<file path="config.mk">
export PLATFORM = asap7
export DESIGN_NAME = serial_adder
export DESIGN_NICKNAME = d
export VERILOG_FILES = /design/src/rtl/serial_adder.sv
export SDC_FILE = /design/constraint.sdc
export NUM_CORES = 1
export LEC_CHECK = 0
export BUFFER_PORTS_ARGS = -buffer_cell BUFx2_ASAP7_75t_R
export CAP_MARGIN = 25
export CORE_MARGIN = 0.75
export CORE_UTILIZATION = 50
export CORNER = BC
export CTS_BUF_LIST = BUFx16f_ASAP7_75t_R
export CTS_CLUSTER_DIAMETER = 5
export DETAILED_ROUTE_END_ITERATION = 7
export PLACE_DENSITY = 0.74
export SLEW_MARGIN = 15
export SYNTH_ARGS = -nofsm -noshare
export SYNTH_HDL_FRONTEND = slang
export SYNTH_SLANG_ARGS = --single-unit
</file>
<file path="constraint.sdc">
# times in ps, capacitances in fF
create_clock -name clk -period 349 [get_ports clk]
set_input_delay 0 -clock clk [delete_from_list [all_inputs] [get_ports clk]]
set_output_delay 0 -clock clk [all_outputs]
set_load 5 [all_outputs]
</file>
<file path="src/rtl/serial_adder.sv">
// Multi-cycle adder/subtractor: BPC bits per clock through a ripple slice,
// with the inter-slice carry held in a register and a start/busy/done handshake.
module serial_adder #(
  parameter int WIDTH = 8,
  parameter int BPC   = 1
) (
  input  logic             clk,
  input  logic             rst,
  input  logic             start,
  input  logic [WIDTH-1:0] a,
  input  logic [WIDTH-1:0] b,
  input  logic             cin,
  input  logic             sub,
  output logic             busy,
  output logic             done,
  output logic [WIDTH-1:0] sum,
  output logic             cout,
  output logic             ovf
);

  localparam int STEPS = WIDTH / BPC;
  localparam int CNT_W = (STEPS > 1) ? $clog2(STEPS) : 1;

  typedef enum logic [1:0] {IDLE, RUN, DONE} state_t;

  state_t           state, state_nxt;
  logic [WIDTH-1:0] opa, opb, sum_r;
  logic             c, cout_r, ovf_r;
  logic [CNT_W-1:0] cnt;
  logic             accept, last;
  int               base;
  logic [BPC-1:0]   sa, sb, ss;
  logic [BPC:0]     rc;

  assign accept = start && (state == IDLE || state == DONE);
  assign last   = (cnt == CNT_W'(STEPS - 1));

  always_ff @(posedge clk) begin
    if (rst) state <= IDLE;
    else     state <= state_nxt;
  end

  always_comb begin
    state_nxt = state;
    case (state)
      IDLE:    if (start) state_nxt = RUN;
      RUN:     if (last)  state_nxt = DONE;
      DONE:    state_nxt = start ? RUN : IDLE;
      default: state_nxt = IDLE;
    endcase
  end

  always_comb begin
    busy = (state == RUN);
    done = (state == DONE);
  end

  // Ripple slice: full adders over the current BPC bits, seeded by the carry register
  always_comb begin
    base  = int'(cnt) * BPC;
    sa    = BPC'(opa >> base);
    sb    = BPC'(opb >> base);
    ss    = '0;
    rc    = '0;
    rc[0] = c;
    for (int i = 0; i < BPC; i++) begin
      ss[i]   = sa[i] ^ sb[i] ^ rc[i];
      rc[i+1] = (sa[i] & sb[i]) | (rc[i] & (sa[i] ^ sb[i]));
    end
  end

  // Subtraction is a + ~b + ~cin, so the borrow-in becomes an inverted carry seed
  always_ff @(posedge clk) begin
    if (rst) begin
      opa    <= '0;
      opb    <= '0;
      c      <= 1'b0;
      cnt    <= '0;
      sum_r  <= '0;
      cout_r <= 1'b0;
      ovf_r  <= 1'b0;
    end else if (accept) begin
      opa   <= a;
      opb   <= sub ? ~b : b;
      c     <= cin ^ sub;
      cnt   <= '0;
      sum_r <= '0;
    end else if (state == RUN) begin
      sum_r <= sum_r | (WIDTH'(ss) << base);
      c     <= rc[BPC];
      cnt   <= cnt + CNT_W'(1);
      if (last) begin
        cout_r <= rc[BPC];
        ovf_r  <= rc[BPC-1] ^ rc[BPC];
      end
    end
  end

  assign sum  = sum_r;
  assign cout = cout_r;
  assign ovf  = ovf_r;

endmodule

</file>
==> results list, run 1 <==
- In the final timing run, aggregate negative setup slack is 0 ps.
- #FFs+latches synth: 32
- Worst endpoint required time: 367 ps
- Nets@finish: 231
- Normalized max-slew margin: 62.4%
- The floorplan step set the die width to 8.28 um.
- For this run, the number of Yosys warnings is 1.
- Routed WL per cell: 1.38 um
* Primary FF master, synth: DFFHQNx1
- Counting distinct cell types in the post-synthesis netlist gives 26.
* Max Slew Vio Count: 0
* Adder and majority gate portion of the synthesized area: 0.888%
- The worst setup path is launched from a register.
* Power per cell area: 14400 nW/um2
- Wire length of the first global-routing pass: 616 um
* Via count of the first global-routing pass: 1585
- Critical path fanouts, max: 9
- Final RePlAce weighted congestion: 0.484
- Simple-gate area share of the yosys netlist: 21.4%
- Largest net degree at the start of global routing: 36
- The layout has 227 filler cells.
- The floorplan step defined a core boundary enclosing 43.7 um2.
- The floorplan step defined a die boundary enclosing 68.5 um2.
- The share of synthesized area in the top cell type comes to 40.6%.
- Unrepaired setup endpoints after global routing: false
- The average instance in the mapped netlist occupies 0.135 um2.
- Detailed placement ended at an HPWL of 271 um.
- Min-delay worst type: input pin to register
- Sort of element at the end of the critical path: register
- Cell internal power was estimated by the tool at 315 uW.
- The finished cells cover 28.3 um2.
* Area after DPL: 25.8 um2
- Layout overhead on the synthesized area: 23.0%
- The startpoint identified for the worst register-to-register timing path is cnt[0]$_SDFFE_PP0P_.
- Leaving out fill and tap cells, the most frequent cell in the layout is BUFx2.
- Clock power frac: 47.3%
- Maximum frequency from static timing analysis: 3440 MHz
- Dominant combinational cell family by area after synthesis: simple AND/OR/NAND/NOR gates
- Across every metal layer, demand over resource in global routing totals 7.21%.
- For this block, the routed nets add up to 355 um of wire.
- Initial drt markers: 26
* Clk buf depth: 2
- The worst setup path is of the register to register kind.
- The count of endpoints failing hold in the final timing report is 0.
- TritonCTS clock tree: built
* Overall via count from detail_route: 1532
* Critical R2R Capture: sum[2]$_SDFFE_PP0P_
- Root Buffer Master: BUFx16f
- The number of cells on the worst reg-to-reg path is 9.
- Of all flip-flops after synthesis, the portion carrying an async set or reset was 0%.
- Leaving out fill and tap cells, the most frequent cells in the layout are 42 x BUFx2, 32 x DFFHQNx1, 23 x INVx1, 21 x OA211x2, 21 x NAND2x1.
- The tree built by TritonCTS fans out to 32 sinks.
* Mapped cell area: 23.0 um2
* Final critical-path required period: 291 ps
- Max VDD drop: 5170 uV
- For this design the total switching power over the nets is 92.8 uW.
- Final setup violation count: 0
* Detailed-route DRC error count: 0
- Final critical-path setup slack: 58.2 ps
- In the synthesized netlist, the number of instances is 170.
* Global-route congestion overflow total: 0
* CTS buffer count: 5
* Antenna violation net count after detailed routing: 0
* Capture point of the worst path: sum[2]$_SDFFE_PP0P_
- In this run the worst setup path begins at cnt[0]$_SDFFE_PP0P_.
- Along the worst hold path, the cell count comes to 3.
- Tot Pwr: 407 uW
- Area contributors post-synth: DFFHQNx1 41%, OA211x2 11%, NAND2x1 8.0%
- At the pin with the least slew margin, the transition time is 120 ps.
- The tool flagged a number of max-cap violations equal to 0.
* Sequential cell area fraction in the yosys report: 40.6%
- Before antenna repair, the detailed router went through 2 iterations.
- Post-detailed-route via-to-cell ratio: 5.94
- WP data arrival: 309 ps
* Share of post-route cells with drive strength above 1: 48.1%
* Clock input transition at the sequential cells of the worst setup and hold paths: 7 ps
- After layout, the worst path uses 83.3% of the clock period.
* Num ports: 33
- Post-synthesis cell type with the largest combined area: DFFHQNx1
* Layout Skew: 1.50 ps
- Sequential cells account for 38.6% of the total power.
* Initial Utilization: 52.5%
- Clock latency on the worst-skew pair, taken at its later pin, is 31 ps.
- Flop-to-flop setup slack: 58 ps
* Run status: finished clean
- Timing analysis after detailed placement gives a worst setup slack of 62.4 ps.
- Combinational cells account for 14.1% of the total power.
* Leakage power figure: 18.3 nW
- Number of rows in the core area: 24
* Post-synthesis compound-gate area fraction: 21.0%
* Die height: 8.28 um
- Number of I/O port buffers: 32
* Count of antenna diodes in the layout: 0
* Synthesized-area fraction occupied by xor and xnor cells: 7.68%
* H-tree depth reported by CTS: 2
- The number of nets handed over by synthesis was 192.
* Post-route core utilization: 64.6%
- Net switching is 22.8% of the power.
- In this run the post-CTS setup repair buffer count came out at 0.
state kept, by name, summed over array words and instances (netlist names):
signal	cells
opb	8
cout	1
c	1
ovf	1
cnt	3
state	2
sum	8
opa	8
worst min-delay path by stage:
| stage | slack [ps] | to | from |
|---|---|---|---|
| after floorplan | -5 | state[0]$_SDFFE_PP0P_ | rst |
| after global placement | 11 | state[0]$_SDFFE_PP0P_ | rst |
| after detailed placement | 12 | state[0]$_SDFFE_PP0P_ | rst |
| after CTS | 2 | opa[7]$_SDFFE_PP0P_ | a[7] |
| after global routing | 1 | opa[3]$_SDFFE_PP0P_ | a[3] |
| final | 2 | opa[0]$_SDFFE_PP0P_ | a[0] |
cell type report:
cell class / count / area (um2) / share of cell area [%]
clock inverter: 3 / 0.146 / 0.516
inverter: 21 / 0.919 / 3.25
tap: 48 / 1.40 / 4.95
timing repair buffer: 43 / 3.15 / 11.1
sequential: 32 / 9.33 / 33.0
clock buffer: 5 / 1.60 / 5.68
multi-input combinational: 106 / 11.7 / 41.4
repair_timing:
item,in CTS,in global routing
resized for setup,0,0
hold endpoints to repair,10,0
hold buffers,10,0
cells in the mapped netlist, types with 3 or more instances:
cell	number
BUFx3	5
XNOR2x2	3
OR4x1	3
DFFHQNx1	32
INVx1	21
BUFx2	4
OA211x2	21
NOR2x1	7
AND2x2	6
XOR2x2	8
OA21x2	7
OR3x1	8
AOI21x1	3
NAND2x1	21
AO21x1	5
metrics by stage:
step           hold slack, ps  std cells
2_1_floorplan           -5.27        170
3_3_place_gp             11.2        240
3_5_place_dp             12.3        240
4_1_cts                  1.64        258
5_1_grt                  1.21        258
6_report                 2.05        258
worst max-delay path, cell delays in order, from the launching register on:
cell,delay (ps)
DFFHQNx1,57
INVx1,30
NAND2x1,22
OA222x2,29
AO21x1,18
FAx1,39
INVx1,14
OR4x1,35
OR3x1,24
AOI21x1,9
routing by layer:
layer	track usage (%)	up-vias	routed length [um]
M1	-	640	-
M2	14.1	816	139
M3	14.4	53	175
M4	3.32	23	21
M5	3.17	0	18
M6	0	0	0
M7	0	-	0
kinds of logic after synthesis:
group,after synthesis
AO/OA/AOI/OAI,41
XOR/XNOR,11
adder cells (fa/ha/maj),1
buffers and inverters,32
flip-flops,32
AND/OR/NAND/NOR,53
power groups by stage:
| stage | Sequential, mW | Combinational (mW) | Clock (mW) |
|---|---|---|---|
| after CTS | 0.157 | 0.0576 | 0.194 |
| after global placement | 0.160 | 0.0544 | 0 |
| final | 0.157 | 0.0576 | 0.193 |
| after floorplan | 0.158 | 0.0499 | 0 |
| after global routing | 0.158 | 0.0602 | 0.199 |
| after detailed placement | 0.160 | 0.0549 | 0 |
No activity file was read; power rests on OpenSTA's default activity.
==> run 2, diff against run 1 <==
==> constraint.sdc (replaced) <==
# times in ps, capacitances in fF
create_clock -name clk -period 300 [get_ports clk]
set_input_delay 0 -clock clk [delete_from_list [all_inputs] [get_ports clk]]
set_output_delay 0 -clock clk [all_outputs]
set_load 5 [all_outputs]
==> run 2 against run 1 <==
Effect of this change:
- flip-flop and latch count stayed put
- final area is 0.46% higher
- clock power is 16% higher
- global-route usage is 0.81 points higher
- power is 16% higher
- via count hardly changed
- sequential share of layout area is 0.15 points lower
- fmax is 6.3% higher
- critical path depth is 1 higher
- core utilization is 0.30 points higher
- first-iteration DRC count is 23% lower
- largest cell class unchanged
- largest power group unchanged
- highest routed layer unchanged
==> results list, run 2 (synthesis gave the netlist of run 1 again) <==
- The run finished with clean final reports.
- The tool flagged a number of max-cap violations equal to 0.
- The count of endpoints failing hold in the final timing report is 0.
* Core outline area: 43.7 um2
- Headroom to the max-slew limit came out at 62.4%.
- Initial drt markers: 20
- From bottom edge to top edge, the die measures 8.28 um.
* Final critical-path share of the clock period: 91.2%
- Wire length on M2: 141 um
- The count of nets left with antenna violations once routing finished came out at 0.
* Startpoint type of the worst setup path: register
- Global-route congestion overflow total: 0
* Final critical-path required period: 274 ps
- Routed WL per cell: 1.50 um
- The top cell types in the final layout, fill and taps aside, are 42 x BUFx2, 32 x DFFHQNx1, 22 x INVx1, 21 x OA211x2, 21 x NAND2x1.
- WP data arrival: 292 ps
* Clock input transition at the sequential cells of the worst setup and hold paths: 7 ps
* Total iterations of the first detailed-routing run: 2
* Overall via count from detail_route: 1531
- Dividing total power by cell area gives a power density of 16700 nW/um2.
- Initial Utilization: 52.5%
* Max Slew Vio Count: 0
- Detailed-route DRC error count: 0
- After routing, the total negative slack on setup checks comes to 0 ps.
- The number of antenna diodes in the final layout is 0.
- Largest net degree at the start of global routing: 36
- The via count of the first global-routing pass came to 1601.
- Most common cell after layout, fill and taps aside: BUFx2
- Timing would allow up to 3650 MHz.
- The path class of the tightest hold or removal check is input pin to register.
- Setup repair after global routing left no endpoint under its margin.
- Measured along the x axis, the die boundary spans 8.28 um.
* Max VDD drop: 3560 uV
* Dpl hpwl: 280 um
- Using the TritonRoute via totals, the vias-per-cell ratio works out to 5.91.
- Total routed wirelength: 389 um
- Layout overhead on the synthesized area: 23.5%
* Wire length on M3: 200 um
* CTS buffer count: 5
* Post-route core utilization: 64.9%
- Number of I/O port buffers: 32
- Kind of critical path: register to register
* Number of rows in the core area: 24
- H-tree depth reported by CTS: 2
- Clock latency on the worst-skew pair, taken at its later pin, is 31 ps.
* Worst endpoint required time: 319 ps
- Of all nets on the critical path, the largest fanout is 9.
- Sort of element at the end of the critical path: register
* Clk buf depth: 2
* Nets@finish: 233
- Layout Skew: 1.66 ps
- DIE AREA: 68.5 um2
* Share of post-route cells with drive strength above 1: 48.8%
* Final RePlAce weighted congestion: 0.488
- TritonCTS built the clock tree.
- Transition time of the tightest slew-check pin: 120 ps
- The clock drives 32 sinks.
* Leakage power figure: 18.5 nW
- The first global-routing pass estimated 676 um of wire.
- Setup violations remaining at the end of the flow were counted as 0.
* Num ports: 33
* Root Buffer Master: BUFx16f
- After detailed routing, the M4 layer carries 28 um of wire.
* Total routing usage reported by global routing: 8.02%
## run 2: cell count changes in the layout (fill, tap and decap cells not counted), sizes merged
cell / before / now
BUF: 48 / 50
INV: 24 / 23
## run 2: cell type report
class,count,area (um2)
timing repair buffer,45,3.32
inverter,21,0.919
sequential,32,9.33
clock buffer,5,1.60
multi-input combinational,106,11.7
fill,219,15.4
clock inverter,2,0.102
tap,48,1.40
## run 2: worst paths after layout
path | from | end | slack (ps) | cells after the start
setup / recovery | cnt[1]$_SDFFE_PP0P_ | sum[2]$_SDFFE_PP0P_ | 26 | 10
hold / removal | a[5] | opa[5]$_SDFFE_PP0P_ | 2 | 3
setup reg to reg | cnt[1]$_SDFFE_PP0P_ | sum[2]$_SDFFE_PP0P_ | 26 | 10
hold reg to reg | sum[2]$_SDFFE_PP0P_ | sum[2]$_SDFFE_PP0P_ | 37 | 1
## run 2: stage by stage
step | setup slack, ps | instance area [um2] | total power, mW | hold WS (ps) | std cells
2_1_floorplan | 34.3 | 23.0 | 0.241 | -5.27 | 170
3_3_place_gp | 35.3 | 26.0 | 0.250 | 11.0 | 242
3_5_place_dp | 29.9 | 26.0 | 0.251 | 12.0 | 242
4_1_cts | 25.7 | 28.4 | 0.476 | 1.71 | 259
5_1_grt | 17.3 | 28.4 | 0.485 | 1.59 | 259
6_report | 26.3 | 28.4 | 0.474 | 2.07 | 259
## run 2: repair_timing
action / in CTS / in global routing
hold endpoints to repair: 10 / 0
hold buffers: 10 / 0
resized for setup: 0 / 0
setup buffers: 0 / 0
## run 2: power by group
group | internal (mW) | switching, mW | total (mW)
clock network | 0.153 | 0.0698 | 0.223
registers | 0.174 | 0.00798 | 0.182
logic | 0.0385 | 0.0305 | 0.0690
total | 0.366 | 0.108 | 0.474
## run 2: worst max-delay path, stage by stage, from the launching register on
cell	delay, ps
DFFHQNx1	43
BUFx3	23
AND2x2	17
AO21x1	12
OA222x2	25
AO21x1	18
FAx1	40
INVx1	14
OR4x1	35
OR3x1	24
AOI21x1	9
## run 2: layer usage
metal	up-vias	part of all wire, %	GRT usage, %
M7	-	0	0
M6	0	0	0
M5	0	4.9	3.82
M4	23	7.2	3.44
M3	70	51	16.5
M2	795	36	15.0
M1	643	-	-
==> run 3, diff against run 2 <==
--- a/config.mk
+++ b/config.mk
@@ -7,13 +7,12 @@
 export LEC_CHECK = 0
 export BUFFER_PORTS_ARGS = -buffer_cell BUFx2_ASAP7_75t_R
 export CAP_MARGIN = 25
-export CORE_MARGIN = 0.75
-export CORE_UTILIZATION = 50
+export CORE_UTILIZATION = 55
 export CORNER = BC
 export CTS_BUF_LIST = BUFx16f_ASAP7_75t_R
 export CTS_CLUSTER_DIAMETER = 5
 export DETAILED_ROUTE_END_ITERATION = 7
-export PLACE_DENSITY = 0.74
+export PLACE_DENSITY = 0.8
 export SLEW_MARGIN = 15
 export SYNTH_ARGS = -nofsm -noshare
 export SYNTH_HDL_FRONTEND = slang
==> run 3 against run 2 <==
Effect of this change:
- die area increased by 4.5%
- clock power shrank 4%
- global-route usage is 0.64 points lower
- register-to-register slack gained 6 ps
- critical path type unchanged
- sequential power is essentially flat
- via count rose by 0.26%
- sequential share of layout area rose by 0.19 points
- critical endpoint unchanged
- setup slack improved by 5.8 ps
==> results list, run 3 (synthesis gave the netlist of run 1 again) <==
- Routed WL per cell: 1.49 um
* Total area of multi-input combinational cells: 11.7 um2
* Internal Dissipation: 364 uW
- Dividing total power by cell area gives a power density of 16500 nW/um2.
- Buffers inserted during clock tree synthesis total 5.
- Layout overhead on the synthesized area: 22.8%
- Flop-to-flop setup slack: 32 ps
- TritonCTS clock tree: built
- Count of antenna diodes in the layout: 0
* Normalized max-slew margin: 62.3%
* Clock latency at the later pin of the worst-skew pair: 31 ps
- In this run the count of I/O pins placed on the die edge is 33.
* Clock input transition at the sequential cells of the worst setup and hold paths: 7 ps
* Leakage power figure: 18.5 nW
- Sort of element at the end of the critical path: register
- Critical R2R Capture: sum[2]$_SDFFE_PP0P_
- The congestion estimate from routability-driven global placement came to 0.464.
* Largest net degree at the start of global routing: 36
* Nets@finish: 233
* # clock sinks: 32
- Global-route congestion overflow total: 0
- Run status: finished clean
- Total Neg Setup Slack: 0 ps
* Min-delay worst type: input pin to register
- Count of final hold-check violations: 0
* Register area: 9.33 um2
* Post-detailed-route via-to-cell ratio: 6.02
* Switching power as a share of total power: 21.9%
- Dividing the final minimum period by the clock period gives 89.3%.
- In this run the most critical hold path is launched from a[5].
* Wire length of the first global-routing pass: 653 um
- Cells fill 70.7% of the core in the end.
- Across every metal layer, demand over resource in global routing totals 7.38%.
- Number of setup buffers added after CTS: 0
- CTS built an H-tree with a depth of 2.
* Overall via count from detail_route: 1535
* Number of rows in the core area: 23
- The detailed router finished its first iteration with 27 violations.
- Clock power frac: 46.1%
- Number of cell instances on the worst register-to-register path: 10
* Startpoint of the worst setup timing path: cnt[1]$_SDFFE_PP0P_
- Via count of the first global-routing pass: 1580
* Switching pwr: 102 uW
- The completed layout was analyzed and its total power is 466 uW.
* Total iterations of the first detailed-routing run: 2
- After layout, the minimum clock period comes to 268 ps.
* Critical path fanouts, max: 6
- STA puts the critical path data arrival time at 285 ps.
- For this configuration, the core starts out at a cell density of 57.6%.
- Filler Cell Count: 214
* Area after DPL: 25.9 um2
- Die height: 8.46 um
- Of the total power, combinational logic draws 14.8%.
- Wires add up to 379 um.
- The HPWL after detailed placement is 281 um.
* Worst endpoint required time: 317 ps
* Final setup violation count: 0
- Worst hold margin: 2.45 ps
- The critical path in this run is classified as register to register.
- Share of post-route cells with drive strength above 1: 48.8%
- In the routed design, unresolved DRC markers number 0.
- At the pin with the least slew margin, the transition time is 121 ps.
- The worst setup path is launched from a register.
* Post-route cell area: 28.2 um2
- The clock arrives with 1.75 ps of skew.
* Most common cell after layout, fill and taps aside: BUFx2
- After floorplanning, the core was sized to cover 39.9 um2.
- Leaving out fill and tap cells, the most frequent cells in the layout are 42 x BUFx2, 32 x DFFHQNx1, 21 x INVx1, 21 x OA211x2, 21 x NAND2x1.
* Antenna violation net count after detailed routing: 0
- The worst register-to-register path begins at cnt[1]$_SDFFE_PP0P_.
- Measured along the x axis, the die boundary spans 8.46 um.
- Maximum frequency from static timing analysis: 3730 MHz
- DIE AREA: 71.6 um2
- Max VDD drop: 5950 uV
- Max-cap violations in this run came to 0.
- Setup repair after global routing left no endpoint under its margin.
- In this run the clock root is driven by a BUFx16f.
* Number of I/O port buffers: 32
- Max Slew Vio Count: 0
- Counting along the longest clock path gives a buffer depth of 2.
* Capture point of the worst path: sum[2]$_SDFFE_PP0P_
- Sequential cells burn 39.1% of the power.
==> run 3: cell count changes in the layout (fill, tap and decap cells not counted) <==
cell,change
INVx1,-1
INVx2,-1
==> run 3: layout make-up <==
cell class	count	area share [%]
multi-input combinational	106	41.5
sequential	32	33.1
timing repair buffer	45	11.8
clock buffer	5	5.68
tap	46	4.75
inverter	21	3.25
==> run 3: how the worst min path moves through the flow <==
stage,endpoint,cells past startpoint
floorplan,state[0]$_SDFFE_PP0P_,1
global placement,state[0]$_SDFFE_PP0P_,2
detailed placement,state[0]$_SDFFE_PP0P_,2
CTS,opa[5]$_SDFFE_PP0P_,3
global route,opa[5]$_SDFFE_PP0P_,3
finish,opa[5]$_SDFFE_PP0P_,3
==> run 3: metrics by stage <==
stage / setup slack, ps / std cells
detailed placement: 36.3 / 240
global route: 25.3 / 255
finish: 32.2 / 255
floorplan: 34.3 / 170
CTS: 33.5 / 255
global placement: 39.8 / 240
==> run 3: per-layer routing <==
metal	GRT usage (%)	wire length (um)	up-vias
M2	14.1	138	800
M4	3.96	32	26
M1	-	-	641
M6	0	0	0
M5	3.91	21	0
M7	0	0	-
M3	14.4	187	68
==> run 3: what timing repair did <==
| action | CTS | global route |
|---|---|---|
| endpoints found under the hold margin | 10 | 0 |
| gates resized for setup | 0 | 0 |
| hold buffers | 10 | 0 |
==> run 3: power by group through the flow <==
stage | combinational [mW] | clock (mW) | sequential [mW]
after floorplan | 0.0580 | 0 | 0.183
after global placement | 0.0645 | 0 | 0.185
after global routing | 0.0719 | 0.221 | 0.183
after CTS | 0.0686 | 0.216 | 0.182
after detailed placement | 0.0655 | 0 | 0.185
final | 0.0688 | 0.215 | 0.182
==> run 3: critical path: stages (launching register included) <==
cell,delay [ps]
DFFHQNx1,41
BUFx3,20
AND2x2,17
AO211x2,17
AND4x1,22
AO21x1,16
FAx1,40
INVx1,14
OR4x1,35
OR3x1,24
AOI21x1,9
